**src/rtl/escalonador_regras.sv**
```systemverilog
// escalonador_regras: per-sample sequencer for the type-2 fuzzy datapath.
// Optional defuzzification timeout is compiled in when DEFUZZY_TIMEOUT_EN is defined.
module escalonador_regras #(
    parameter int unsigned NUM_REGRAS     = 16,
    parameter int unsigned TIMEOUT_CICLOS = 64
) (
    input  logic       clk_0,
    input  logic       Srst,
    input  logic       entrada_valid,
    output logic       entrada_ready,
    input  logic [7:0] Entrada_01,
    input  logic [7:0] Entrada_02,
    output logic [7:0] entrada_01_lat,
    output logic [7:0] entrada_02_lat,
    input  logic       EN_REGRAS,
    output logic [3:0] regra_idx,
    output logic       regra_en,
    output logic       reset_memoria,
    output logic       defuzzy_start,
    input  logic       defuzzy_done,
    input  logic [7:0] saida_defuzzy_in,
    output logic [7:0] saida,
    output logic       saida_valid,
    input  logic       saida_ready,
    output logic       ocupado,
    output logic       erro_timeout
);

    typedef enum logic [2:0] {
        OCIOSO,
        LIMPA,
        REGRAS,
        DISPARO,
        ESPERA,
        SAIDA
    } estado_t;

    localparam logic [3:0] ULTIMA_REGRA = 4'(NUM_REGRAS - 1);

    if (NUM_REGRAS < 1 || NUM_REGRAS > 16 || TIMEOUT_CICLOS < 1 || TIMEOUT_CICLOS > 255) begin : g_param_invalido
        $error("escalonador_regras: NUM_REGRAS or TIMEOUT_CICLOS out of range");
    end

    estado_t estado;
    estado_t proximo;
    logic    estourou;

    function automatic logic [7:0] satura(input logic [7:0] x);
        if (x == 8'h00) return 8'h01;
        if (x == 8'hFF) return 8'hFE;
        return x;
    endfunction

    always_ff @(posedge clk_0 or posedge Srst) begin
        if (Srst) estado <= OCIOSO;
        else      estado <= proximo;
    end

    always_comb begin
        proximo = estado;
        case (estado)
            OCIOSO:  if (entrada_valid) proximo = LIMPA;
            LIMPA:   proximo = REGRAS;
            REGRAS:  if (EN_REGRAS && regra_idx == ULTIMA_REGRA) proximo = DISPARO;
            DISPARO: proximo = ESPERA;
            ESPERA:  if (defuzzy_done || estourou) proximo = SAIDA;
            SAIDA:   if (saida_ready) proximo = OCIOSO;
            default: proximo = OCIOSO;
        endcase
    end

    // Srst drives entrada_ready low and reset_memoria high combinationally while asserted.
    always_comb begin
        entrada_ready = 1'b0;
        reset_memoria = Srst;
        regra_en      = 1'b0;
        defuzzy_start = 1'b0;
        saida_valid   = 1'b0;
        ocupado       = 1'b1;
        case (estado)
            OCIOSO: begin
                entrada_ready = ~Srst;
                ocupado       = 1'b0;
            end
            LIMPA:   reset_memoria = 1'b1;
            REGRAS:  regra_en      = EN_REGRAS;
            DISPARO: defuzzy_start = 1'b1;
            SAIDA:   saida_valid   = 1'b1;
            default: ;
        endcase
    end

    always_ff @(posedge clk_0 or posedge Srst) begin
        if (Srst) begin
            entrada_01_lat <= '0;
            entrada_02_lat <= '0;
            regra_idx      <= '0;
            saida          <= '0;
        end else begin
            if (estado == OCIOSO && entrada_valid) begin
                entrada_01_lat <= satura(Entrada_01);
                entrada_02_lat <= satura(Entrada_02);
            end
            // The last index is held rather than wrapped so it stays visible after REGRAS.
            if (estado == LIMPA)
                regra_idx <= '0;
            else if (estado == REGRAS && EN_REGRAS && regra_idx != ULTIMA_REGRA)
                regra_idx <= regra_idx + 4'd1;
            if (estado == ESPERA) begin
                if (defuzzy_done)  saida <= saida_defuzzy_in;
                else if (estourou) saida <= '0;
            end
        end
    end

`ifdef DEFUZZY_TIMEOUT_EN
    localparam logic [7:0] LIMITE = 8'(TIMEOUT_CICLOS - 1);

    logic [7:0] cnt_espera;
    logic       erro_r;

    // Done has priority: the abort only fires on a cycle where done is low.
    assign estourou     = (estado == ESPERA) && !defuzzy_done && (cnt_espera == LIMITE);
    assign erro_timeout = erro_r;

    always_ff @(posedge clk_0 or posedge Srst) begin
        if (Srst) begin
            cnt_espera <= '0;
            erro_r     <= 1'b0;
        end else begin
            if (estado == DISPARO)     cnt_espera <= '0;
            else if (estado == ESPERA) cnt_espera <= cnt_espera + 8'd1;
            if (estado == ESPERA) begin
                if (defuzzy_done)  erro_r <= 1'b0;
                else if (estourou) erro_r <= 1'b1;
            end
        end
    end
`else
    assign estourou     = 1'b0;
    assign erro_timeout = 1'b0;
`endif

endmodule
```
**config.mk**
```make
export PLATFORM = asap7
export DESIGN_NAME = escalonador_regras
export DESIGN_NICKNAME = d
export VERILOG_FILES = /design/src/rtl/escalonador_regras.sv
export SDC_FILE = /design/constraint.sdc
export NUM_CORES = 1
export LEC_CHECK = 0
export ABC_CLOCK_PERIOD_IN_PS = 145
export BUFFER_PORTS_ARGS = -buffer_cell BUFx4_ASAP7_75t_R
export CORE_ASPECT_RATIO = 1.75
export CORE_UTILIZATION = 46
export CORNER = BC
export CTS_CLUSTER_SIZE = 8
export DETAILED_ROUTE_END_ITERATION = 12
export PLACE_DENSITY_LB_ADDON = 0.25
export SLEW_MARGIN = 20
export SYNTH_ARGS = -nofsm -noshare
export SYNTH_HDL_FRONTEND = slang
export SYNTH_SLANG_ARGS = --single-unit
```
**constraint.sdc**
```tcl
# times in ps, capacitances in fF
create_clock -name clk_0 -period 145 [get_ports clk_0]
set_input_delay 7.25 -clock clk_0 [delete_from_list [all_inputs] [get_ports clk_0]]
set_output_delay 7.25 -clock clk_0 [all_outputs]
set_load 5 [all_outputs]
```
==> key figures, run 1 <==
Place
  • # placed instances: 339
  • Post-DP HPWL: 402 um
  • Port bufs: 63
  • Gpl congestion: 0.541

Setup path
  • Start of the worst register-to-register path: estado[1]
  • Worst EP required: 138 ps
  • Startpoint Class: flop
  • Cell family with most CP delay: flip-flops
  • Crit path kind: flop to primary output
  • Max incr delay on CP: 57 ps
  • CP arrival: 170 ps
  • Cells along the critical path: INVx4, BUFx6f, OR3x2, NAND2x1, BUFx6f
  • Reg2Reg Depth: 7
  • Most frequent CP cell: BUFx6f
  • Critical Path Fanout Max: 4
  • CP max-delay cell: DFFASRHQNx1
  • WP buf/inv: 3
  • R2r endpoint: entrada_02_lat[4]
  • FF-to-FF setup slack: -29 ps
  • Worst Setup End Kind: primary output

Yosys
  • Synth top cells by count: INVx1, DFFASRHQNx1, OA21x2
  • Synth warnings: 1
  • Synthesized instance count: 170
  • Ys flop type: DFFASRHQNx1
  • Sequential area share after synthesis: 0.503
  • Async set-reset flop share out of synthesis: 1.00
  • Syn Area/Cell: 0.137 um^2
  • Mapped cell area: 23.4 um^2
  • Post-synth cell types: 29
  • Yosys top cell by area: DFFASRHQNx1
  • Count leader, synth: INVx1
  • Top post-synthesis cells by area: DFFASRHQNx1, OA21x2, INVx1
  • Synthesized flop and latch total: 31
  • Top cell type's share of synthesized area: 0.503

Timing
  • Relative slew margins: 0.802
  • Count of final setup violators: 36
  • Final Hold Viols: 0
  • Worst setup margin: -32.3 ps
  • Fin crit period: 177 ps
  • Final Max Slew Viols: 0
  • Slew @ Worst Pin: 63.4 ps
  • Clock Skew: 2.88 ps
  • RSZ-0062 raised after global routing: true
  • Final worst-path cycle share: 1.22
  • Maximum clock rate: 5.64 GHz

Final layout
  • Synth-to-layout area growth: 76.4%
  • Nets: 365
  • Fin util: 0.840
  • Share of cells above drive strength 1: 0.631
  • N_diodes: 0
  • Fill count: 204
  • Final cell count without fillers: 404

Clocking
  • Clock Latency Late Sink: 37 ps
  • Reg clk slew, reported paths: 21 ps
  • Max H-tree Level: 2
  • Clock sinks: 31
  • Clk buf depth: 2
  • CTS tree: built
  • Num CTS Buffers: 5
  • CTS root buf: BUFx2

Power
  • Flop pwr share: 0.265
  • Internal: 1500 uW
  • Pwr Density: 57700 nW/um^2
  • Sw Pwr: 884 uW
  • Sw Share: 0.372
  • Lkg Pwr: 0.0257 uW
  • Peak VDD IR: 21800 uV
  • Combinational fraction of design power: 0.644
  • Part of the power in the clock network: 0.091

Floorplanning
  • # rows: 34
  • Starting Density: 0.476
  • Die Area: 84.4 um^2
  • Die X: 7.39 um
  • Core area: 49.1 um^2
  • Die height: 11.4 um
  • IO Pins: 65

GRT
  • Grt ovf: 0
  • First-pass GRT wire length: 946 um
  • GR peak layer: M3
  • Overall Global Routing Usage: 0.0888
  • Largest net degree at the start of global routing: 30
  • M3 Track Usage GR: 0.192
  • GRT M4 Usage: 0.0294
  • M2 Track Usage GR: 0.162
  • Vias in the first global route: 2227

Worst hold path
  • Hold Path Class: input port to asynchronous set/reset pin

Routing
  • M4 WL post-DR: 58 um
  • Routed Antenna Nets: 0
  • M2 Wirelength: 171 um
  • Routed WL per cell: 1.45 um
  • Initial drt markers: 48
  • Total Wirelength: 585 um
  • Vias/cell: 5.25
  • DRC viols: 0
  • Vias: 2120
  • M3 routed WL: 316 um
  • DR pass1 iterations: 4

Job
  • Max-Cap Viols: 0

Status
  • Status: complete, but fails checks
  • Failing checks: negative setup slack
==> state kept, by name, summed over array words and instances, names as in the netlist <==
signal and count:
saida 8, regra_idx 4, entrada_01_lat 8, entrada_02_lat 8, estado 3
==> how the worst max path moves through the flow <==
stage,startpoint,to,slack (ps),cells past startpoint
after global routing,estado[2],reset_memoria,-39,5
after CTS,estado[2],reset_memoria,-36,5
after detailed placement,estado[0],estado[0],-15,5
final,estado[2],reset_memoria,-32,5
after global placement,estado[0],estado[0],-14,5
after floorplan,estado[1],saida[0],-14,7
==> cells in the final DEF, fill, tap and decap left out, drive strengths merged <==
master / Yosys / routed
BUF: 9 / 144
INV: 38 / 38
DFFASRHQN: 31 / 31
TIEHI: 1 / 31
OA21: 24 / 24
OR2: 16 / 16
NAND2: 11 / 12
OA211: 6 / 6
AND4: 5 / 5
OR4: 5 / 5
AND3: 5 / 5
OR3: 4 / 4
AOI21: 3 / 3
AND2: 3 / 3
NOR2: 2 / 2
OR5: 1 / 1
AND5: 1 / 1
AO22: 1 / 1
XOR2: 1 / 1
AO21: 1 / 1
OAI21: 1 / 1
TIELO: 1 / 1
==> tightest hold or removal path, stage by stage <==
cell and delay [ps]:
BUFx2 11, BUFx4 17, BUFx2 13, INVx1 15
==> area by class of cell <==
type	count	area [um^2]	area share
sequential	31	11.8	0.285
multi-input combinational	91	9.99	0.242
timing repair buffer	136	13.5	0.328
clock buffer	8	0.744	0.0180
tap	68	1.98	0.0481
inverter	38	1.85	0.0449
tie	32	1.40	0.0340
==> timing repair <==
action	4_1_cts	5_1_grt
hold buffers	32	2
setup buffers	14	7
gates resized for setup	36	9
hold endpoints to repair	24	2
pin swaps	19	3
gates cloned	2	0
setup endpoints to repair	35	38
==> cells by family (layout without fill, tap and decap cells) <==
| family | Yosys count | in the layout | synth area share |
|---|---|---|---|
| AND/OR/NAND/NOR | 53 | 54 | 0.208 |
| buffers and inverters | 47 | 182 | 0.115 |
| AO/OA/AOI/OAI | 36 | 36 | 0.164 |
| flip-flops | 31 | 31 | 0.503 |
| other | 2 | 32 | 0.00374 |
| XOR/XNOR | 1 | 1 | 0.00686 |
==> power groups by stage <==
stage | clock network [uW] | logic, uW | registers [uW]
floorplan | 0 | 858 | 613
global placement | 0 | 1220 | 634
detailed placement | 0 | 1220 | 637
CTS | 220 | 1460 | 630
global route | 227 | 1580 | 638
finish | 217 | 1530 | 630
==> per-layer routing <==
layer | vias up | part of all wire
M6 | 0 | 0
M4 | 44 | 0.099
M2 | 1101 | 0.29
M5 | 0 | 0.067
M7 | - | 0
M3 | 138 | 0.54
M1 | 837 | -
==> through the flow <==
step | setup TNS (ps) | power, uW | instance area (um^2) | setup WS, ps | hold slack, ps
after floorplan | -138 | 1470 | 25.2 | -14.3 | 12.1
after global placement | -241 | 1850 | 34.0 | -13.7 | 22.1
after detailed placement | -270 | 1860 | 34.0 | -15.3 | 22.1
after CTS | -789 | 2310 | 40.1 | -35.9 | 0.0468
after global routing | -982 | 2450 | 41.2 | -38.8 | 0.836
final | -848 | 2380 | 41.2 | -32.3 | 2.08
(Power assumes the default switching activity.)
==> inputs of run 2 (changes only) <==
--- a/config.mk
+++ b/config.mk
@@ -8,6 +8,7 @@
 export ABC_CLOCK_PERIOD_IN_PS = 145
 export BUFFER_PORTS_ARGS = -buffer_cell BUFx4_ASAP7_75t_R
 export CORE_ASPECT_RATIO = 1.75
+export CORE_MARGIN = 1.2
 export CORE_UTILIZATION = 46
 export CORNER = BC
 export CTS_CLUSTER_SIZE = 8
==> run 2 against run 1 <==
  * Setup slack worse by 4.3 ps
  * Non-clock buffer count down 11
  * The run still ends with negative setup slack unresolved
  * Combinational power down 4%
  * Critical path type unchanged
  * Utilization down 2.6 points
  * Global-route usage down 0.63 points
  * Die area up 9.1%
  * Critical endpoint unchanged
  * Register-to-register slack about the same
  * First-iteration DRC count down 44%
  * Wire length up 6.8%
==> key figures, run 2 (synthesized netlist as in run 1, its figures left out) <==
Status
  • Status: complete, but fails checks
  • Failing checks: negative setup slack

Timing
  • Final Max Slew Viols: 0 (unchanged)
  • RSZ-0062 raised after global routing: true
  • Worst setup margin: -36.6 ps (-4.25 ps)
  • Slew @ Worst Pin: 58.6 ps (-4.78 ps)
  • Relative slew margins: 0.817 (+0.0149)
  • Fin crit period: 182 ps (+4.25 ps)
  • Final worst-path cycle share: 1.25 (+0.0293)
  • Maximum clock rate: 5.51 GHz (-2.3%)
  • Clock Skew: 2.80 ps (-0.0759 ps)
  • Final Hold Viols: 0 (unchanged)
  • Count of final setup violators: 37 (+2.8%)
  • Sum Neg Setup Slack: -754 ps (+93.6 ps)

Setup path
  • Cells along the critical path: INVx4, BUFx6f, OR3x2, NAND2x1, BUFx6f
  • Reg2Reg Depth: 5 (-2)
  • WP buf/inv: 3 (unchanged)
  • Worst EP required: 138 ps (about the same)
  • CP arrival: 174 ps (+4 ps)
  • Max incr delay on CP: 60 ps (+3 ps)
  • Most frequent CP cell: BUFx6f
  • Start of the worst register-to-register path: estado[1]
  • R2r endpoint: regra_idx[2]
  • Critical Path Fanout Max: 4 (unchanged)
  • Crit path kind: flop to primary output
  • Cell family with most CP delay: flip-flops
  • FF-to-FF setup slack: -29 ps (about the same)
  • Worst Setup End Kind: primary output
  • Startpoint Class: flop
  • CP max-delay cell: DFFASRHQNx1

GRT
  • Grt ovf: 0 (unchanged)
  • Overall Global Routing Usage: 0.0825 (-0.00630)
  • Largest net degree at the start of global routing: 27 (-10%)
  • First-pass GRT wire length: 965 um (+2.0%)
  • Vias in the first global route: 2058 (-7.6%)

Routing
  • Total Wirelength: 625 um (+6.8%)
  • M3 routed WL: 348 um (+10%)
  • Vias/cell: 5.26 (+0.23%)
  • M4 WL post-DR: 43 um (-26%)
  • DR pass1 iterations: 2 (-2)
  • Vias: 2067 (-2.5%)
  • Routed Antenna Nets: 0 (unchanged)
  • Initial drt markers: 27 (-44%)
  • M2 Wirelength: 200 um (+17%)
  • Routed WL per cell: 1.59 um (+9.8%)
  • DRC viols: 0 (unchanged)

Final layout
  • Nets: 354 (-3.0%)
  • N_diodes: 0 (unchanged)
  • Commonest non-fill, non-tap cells in the layout: BUFx4, BUFx2, INVx1
  • Synth-to-layout area growth: 71.0%
  • Most common cell after layout, fill and taps aside: BUFx4
  • Share of cells above drive strength 1: 0.618 (-0.0125)
  • Biggest regs: entrada_01_lat: 8 flops, entrada_02_lat: 8 flops, saida: 8 flops

Job
  • Max-Cap Viols: 0 (unchanged)

Worst hold path
  • WHS Endpoint: saida[1]
  • Hold Path Class: input port to flop
  • Min-delay src: saida_defuzzy_in[1]
  • Hold depth: 3

Floorplanning
  • Die Area: 92.1 um^2 (+9.1%)
  • IO Pins: 65 (unchanged)
  • # rows: 34 (unchanged)
  • Starting Density: 0.476 (unchanged)
  • Die X: 7.79 um (+5.4%)
  • Die height: 11.8 um (+3.5%)
  • Core area: 49.1 um^2 (unchanged)

Clocking
  • Clk buf depth: 2 (unchanged)
  • Clock sinks: 31 (unchanged)
  • Reg clk slew, reported paths: 22 ps (about the same)
  • CTS root buf: BUFx2
  • Clock Latency Late Sink: 37 ps (about the same)
  • Max H-tree Level: 2 (unchanged)
  • CTS tree: built
  • Num CTS Buffers: 5 (unchanged)

Power
  • Peak VDD IR: 25400 uV (+17%)
  • Pwr Density: 58600 nW/um^2 (+1.4%)
  • Lkg Pwr: 0.0244 uW (-5.2%)
  • Total Power: 2340 uW (-1.6%)

Place
  • Port bufs: 63 (unchanged)
  • Gpl congestion: 0.507 (-6.2%)
  • Post-DP HPWL: 415 um (+3.1%)
[run 2: timing repair]
action                                  4_1_cts  5_1_grt
endpoints found under the setup margin       35       37
resized for setup                            38        6
setup buffers                                13        4
endpoints found under the hold margin        23        5
hold buffers                                 27        5
pin swaps                                    20        8
gates cloned                                  2        0
[run 2: final cells by class]
type / count / area [um^2]
flip-flops and latches: 31 / 11.8
well taps: 68 / 1.98
repair buffers: 125 / 12.3
multi-input cells: 91 / 9.87
tie cells: 32 / 1.40
inverters: 38 / 1.85
clock buffers: 7 / 0.773
clock inverters: 1 / 0.0729
fillers: 219 / 9.11
[run 2: worst min-delay path, cell delays in order]
cell and delay [ps]:
BUFx2 11, BUFx4 17, OA21x2 16
[run 2: where the power goes]
part           switching, uW  internal (uW)  leakage, uW
combinational            677            791       0.0200
clock                    114            127     0.000647
sequential              94.7            537      0.00371
[run 2: metal layers]
layer  vias up  part of all wire  track usage
M1         815                 -            -
M2        1092              0.32        0.156
M3         120              0.56        0.188
M4          40             0.069       0.0251
M5           0             0.051       0.0284
M6           0                 0            0
M7           -                 0            0
[run 2: how the worst max path moves through the flow]
| stage | from | to | slack [ps] | cells past startpoint |
|---|---|---|---|---|
| global route | estado[1] | reset_memoria | -41 | 5 |
| CTS | estado[1] | reset_memoria | -37 | 5 |
| finish | estado[1] | reset_memoria | -37 | 5 |
| detailed placement | estado[1] | entrada_01_lat[0] | -16 | 4 |
| floorplan | estado[1] | saida[0] | -14 | 7 |
| global placement | estado[0] | estado[0] | -15 | 5 |
[run 2: per-stage QoR]
step           setup WS [ps]  hold WS [ps]  cells  instance area [um^2]   util
3_3_place_gp           -14.5          23.1    335                  33.6  0.685
2_1_floorplan          -14.3          12.1    200                  25.2      -
5_1_grt                -41.1         0.180    393                  40.0  0.814
4_1_cts                -36.6        0.0856    385                  39.2  0.798
3_5_place_dp           -15.9          23.4    335                  33.6  0.685
6_report               -36.6         0.945    393                  40.0  0.814
==> inputs of run 3 (changes only) <==
--- a/config.mk
+++ b/config.mk
@@ -13,7 +13,9 @@
 export CORNER = BC
 export CTS_CLUSTER_SIZE = 8
 export DETAILED_ROUTE_END_ITERATION = 12
+export GPL_TIMING_DRIVEN = 0
 export PLACE_DENSITY_LB_ADDON = 0.25
+export REMOVE_ABC_BUFFERS = 1
 export SLEW_MARGIN = 20
 export SYNTH_ARGS = -nofsm -noshare
 export SYNTH_HDL_FRONTEND = slang
==> run 3 against run 2 <==
  * The run still ends with negative setup slack unresolved
  * Largest power group unchanged
  * Flip-flop and latch count unchanged
  * Final cell count decreased by 1.0%
  * Critical endpoint is now saida[0]
  * Wire length decreased by 7.5%
  * First-iteration DRC count decreased by 44%
  * Power decreased by 3.8%
  * Sequential power about the same
  * Count of clock-buffer cells in the layout unchanged
  * Global-route usage decreased by 0.54 points
==> key figures, run 3 (synthesized netlist as in run 1, its figures left out) <==
Setup path
  • Critical Path Fanout Max: 8 (+4)
  • Worst Setup End Kind: flop
  • Worst EP required: 168 ps (+30 ps)
  • Crit path kind: flop to flop
  • Startpoint Class: flop
  • CP arrival: 195 ps (+21 ps)

Floorplanning
  • Die X: 7.79 um (unchanged)
  • # rows: 34 (unchanged)
  • Die Area: 92.1 um^2 (unchanged)
  • IO Pins: 65 (unchanged)
  • Core area: 49.1 um^2 (unchanged)
  • Starting Density: 0.476 (unchanged)
  • Die height: 11.8 um (unchanged)

GRT
  • Overall Global Routing Usage: 0.0771 (-0.00540)
  • Grt ovf: 0 (unchanged)
  • Vias in the first global route: 2020 (-1.8%)
  • Largest net degree at the start of global routing: 34 (+26%)
  • First-pass GRT wire length: 906 um (-6.1%)

Clocking
  • Clock sinks: 31 (unchanged)
  • Reg clk slew, reported paths: 21 ps (about the same)
  • CTS root buf: BUFx2
  • CTS tree: built
  • Max H-tree Level: 2 (unchanged)
  • Num CTS Buffers: 5 (unchanged)
  • Clock Latency Late Sink: 36 ps (about the same)
  • Clk buf depth: 2 (unchanged)

Final layout
  • Fin area: 39.3 um^2 (-1.8%)
  • Nets: 351 (-0.85%)
  • Fin util: 0.800 (-0.0143)
  • Most common cell after layout, fill and taps aside: BUFx4
  • Share of cells above drive strength 1: 0.617 (-0.00164)
  • Synth-to-layout area growth: 68.0%
  • N_diodes: 0 (unchanged)
  • Biggest regs: entrada_01_lat: 8 flops, entrada_02_lat: 8 flops, saida: 8 flops
  • Commonest non-fill, non-tap cells in the layout: BUFx4, BUFx2, INVx1

Timing
  • Final Max Slew Viols: 0 (unchanged)
  • Count of final setup violators: 35 (-5.4%)
  • Final worst-path cycle share: 1.19 (-0.0639)
  • Fin crit period: 172 ps (-9.27 ps)
  • Relative slew margins: 0.672 (-0.145)
  • Slew @ Worst Pin: 105 ps (+46.3 ps)
  • RSZ-0062 raised after global routing: true
  • Worst setup margin: -27.3 ps (+9.27 ps)
  • Hold WS: 1.30 ps (+0.355 ps)
  • Maximum clock rate: 5.80 GHz (+5.4%)
  • Clock Skew: 2.75 ps (-0.0516 ps)
  • Final Hold Viols: 0 (unchanged)

Place
  • Post-DP HPWL: 370 um (-11%)
  • Gpl congestion: 0.482 (-4.9%)
  • Post-DP Area: 32.2 um^2 (-4.3%)
  • Port bufs: 63 (unchanged)

Routing
  • DR pass1 iterations: 3 (+1)
  • Routed Antenna Nets: 0 (unchanged)
  • Routed WL per cell: 1.49 um (-6.6%)
  • Total Wirelength: 578 um (-7.5%)
  • DRC viols: 0 (unchanged)
  • Vias/cell: 5.36 (+1.9%)
  • Initial drt markers: 15 (-44%)
  • Vias: 2085 (+0.87%)

Power
  • Pwr Density: 57300 nW/um^2 (-2.1%)
  • Total Power: 2250 uW (-3.8%)
  • Lkg Pwr: 0.0238 uW (-2.4%)
  • Peak VDD IR: 24300 uV (-4.4%)

Status
  • Status: complete, but fails checks
  • Failing checks: negative setup slack

Job
  • Max-Cap Viols: 0 (unchanged)

Worst hold path
  • Hold Path Class: input port to flop
## run 3: cell count changes in the layout (fill, tap and decap cells not counted), moves of 2 or more
cell and delta:
BUFx6f -4, INVx4 -2, BUFx3 +2, INVx2 +2
## run 3: layout make-up
class / count / area [um^2]
clock buffers: 7 / 0.773
flip-flops and latches: 31 / 11.8
fillers: 233 / 9.81
inverters: 38 / 1.81
repair buffers: 123 / 11.8
tie cells: 32 / 1.40
multi-input cells: 90 / 9.74
well taps: 68 / 1.98
## run 3: report_power, final
part / internal (uW) / switching, uW / total [uW]
Combinational: 740 / 647 / 1390
Sequential: 537 / 96.7 / 634
Clock: 124 / 106 / 229
## run 3: layer usage
| metal | GRT usage | wire length, um | vias to the layer above |
|---|---|---|---|
| M4 | 0.0320 | 54 | 37 |
| M7 | 0 | 0 | - |
| M2 | 0.140 | 181 | 1114 |
| M3 | 0.169 | 307 | 127 |
| M5 | 0.0343 | 36 | 0 |
| M6 | 0 | 0 | 0 |
| M1 | - | - | 807 |
## run 3: worst max-delay path: stages (launching register included)
cell and delay (ps):
DFFASRHQNx1 44, BUFx6f 17, INVx6 7, OR4x2 36, BUFx6f 21, NAND2x1 11, OA21x2 17
## run 3: path summary, 6_finish.rpt
check                                  startpoint           endpoint  slack, ps  cells after the start
worst max-delay path                    estado[0]           saida[0]        -27                      6
worst min-delay path                Entrada_01[0]  entrada_01_lat[0]          1                      4
worst max register to register          estado[0]           saida[0]        -27                      6
worst min register to register  entrada_01_lat[0]  entrada_01_lat[0]         40                      1
max in group asynchronous                    Srst          estado[2]        116                      3
min in group asynchronous                    Srst          estado[0]          7                      3
## run 3: what timing repair did
| action | CTS | global route |
|---|---|---|
| pin swaps | 14 | 10 |
| gates cloned | 0 | 1 |
| gates resized for setup | 23 | 11 |
| setup buffers | 21 | 5 |
| hold endpoints to repair | 55 | 1 |
| hold buffers | 32 | 1 |
| endpoints found under the setup margin | 35 | 36 |
## run 3: metrics by stage
step           instances  setup slack (ps)  setup TNS (ps)
3_5_place_dp         322             -51.0           -1277
6_report             389             -27.3            -710
4_1_cts              382             -25.4            -475
3_3_place_gp         322             -50.2           -1282
2_1_floorplan        191             -34.9            -837
5_1_grt              389             -31.4            -834
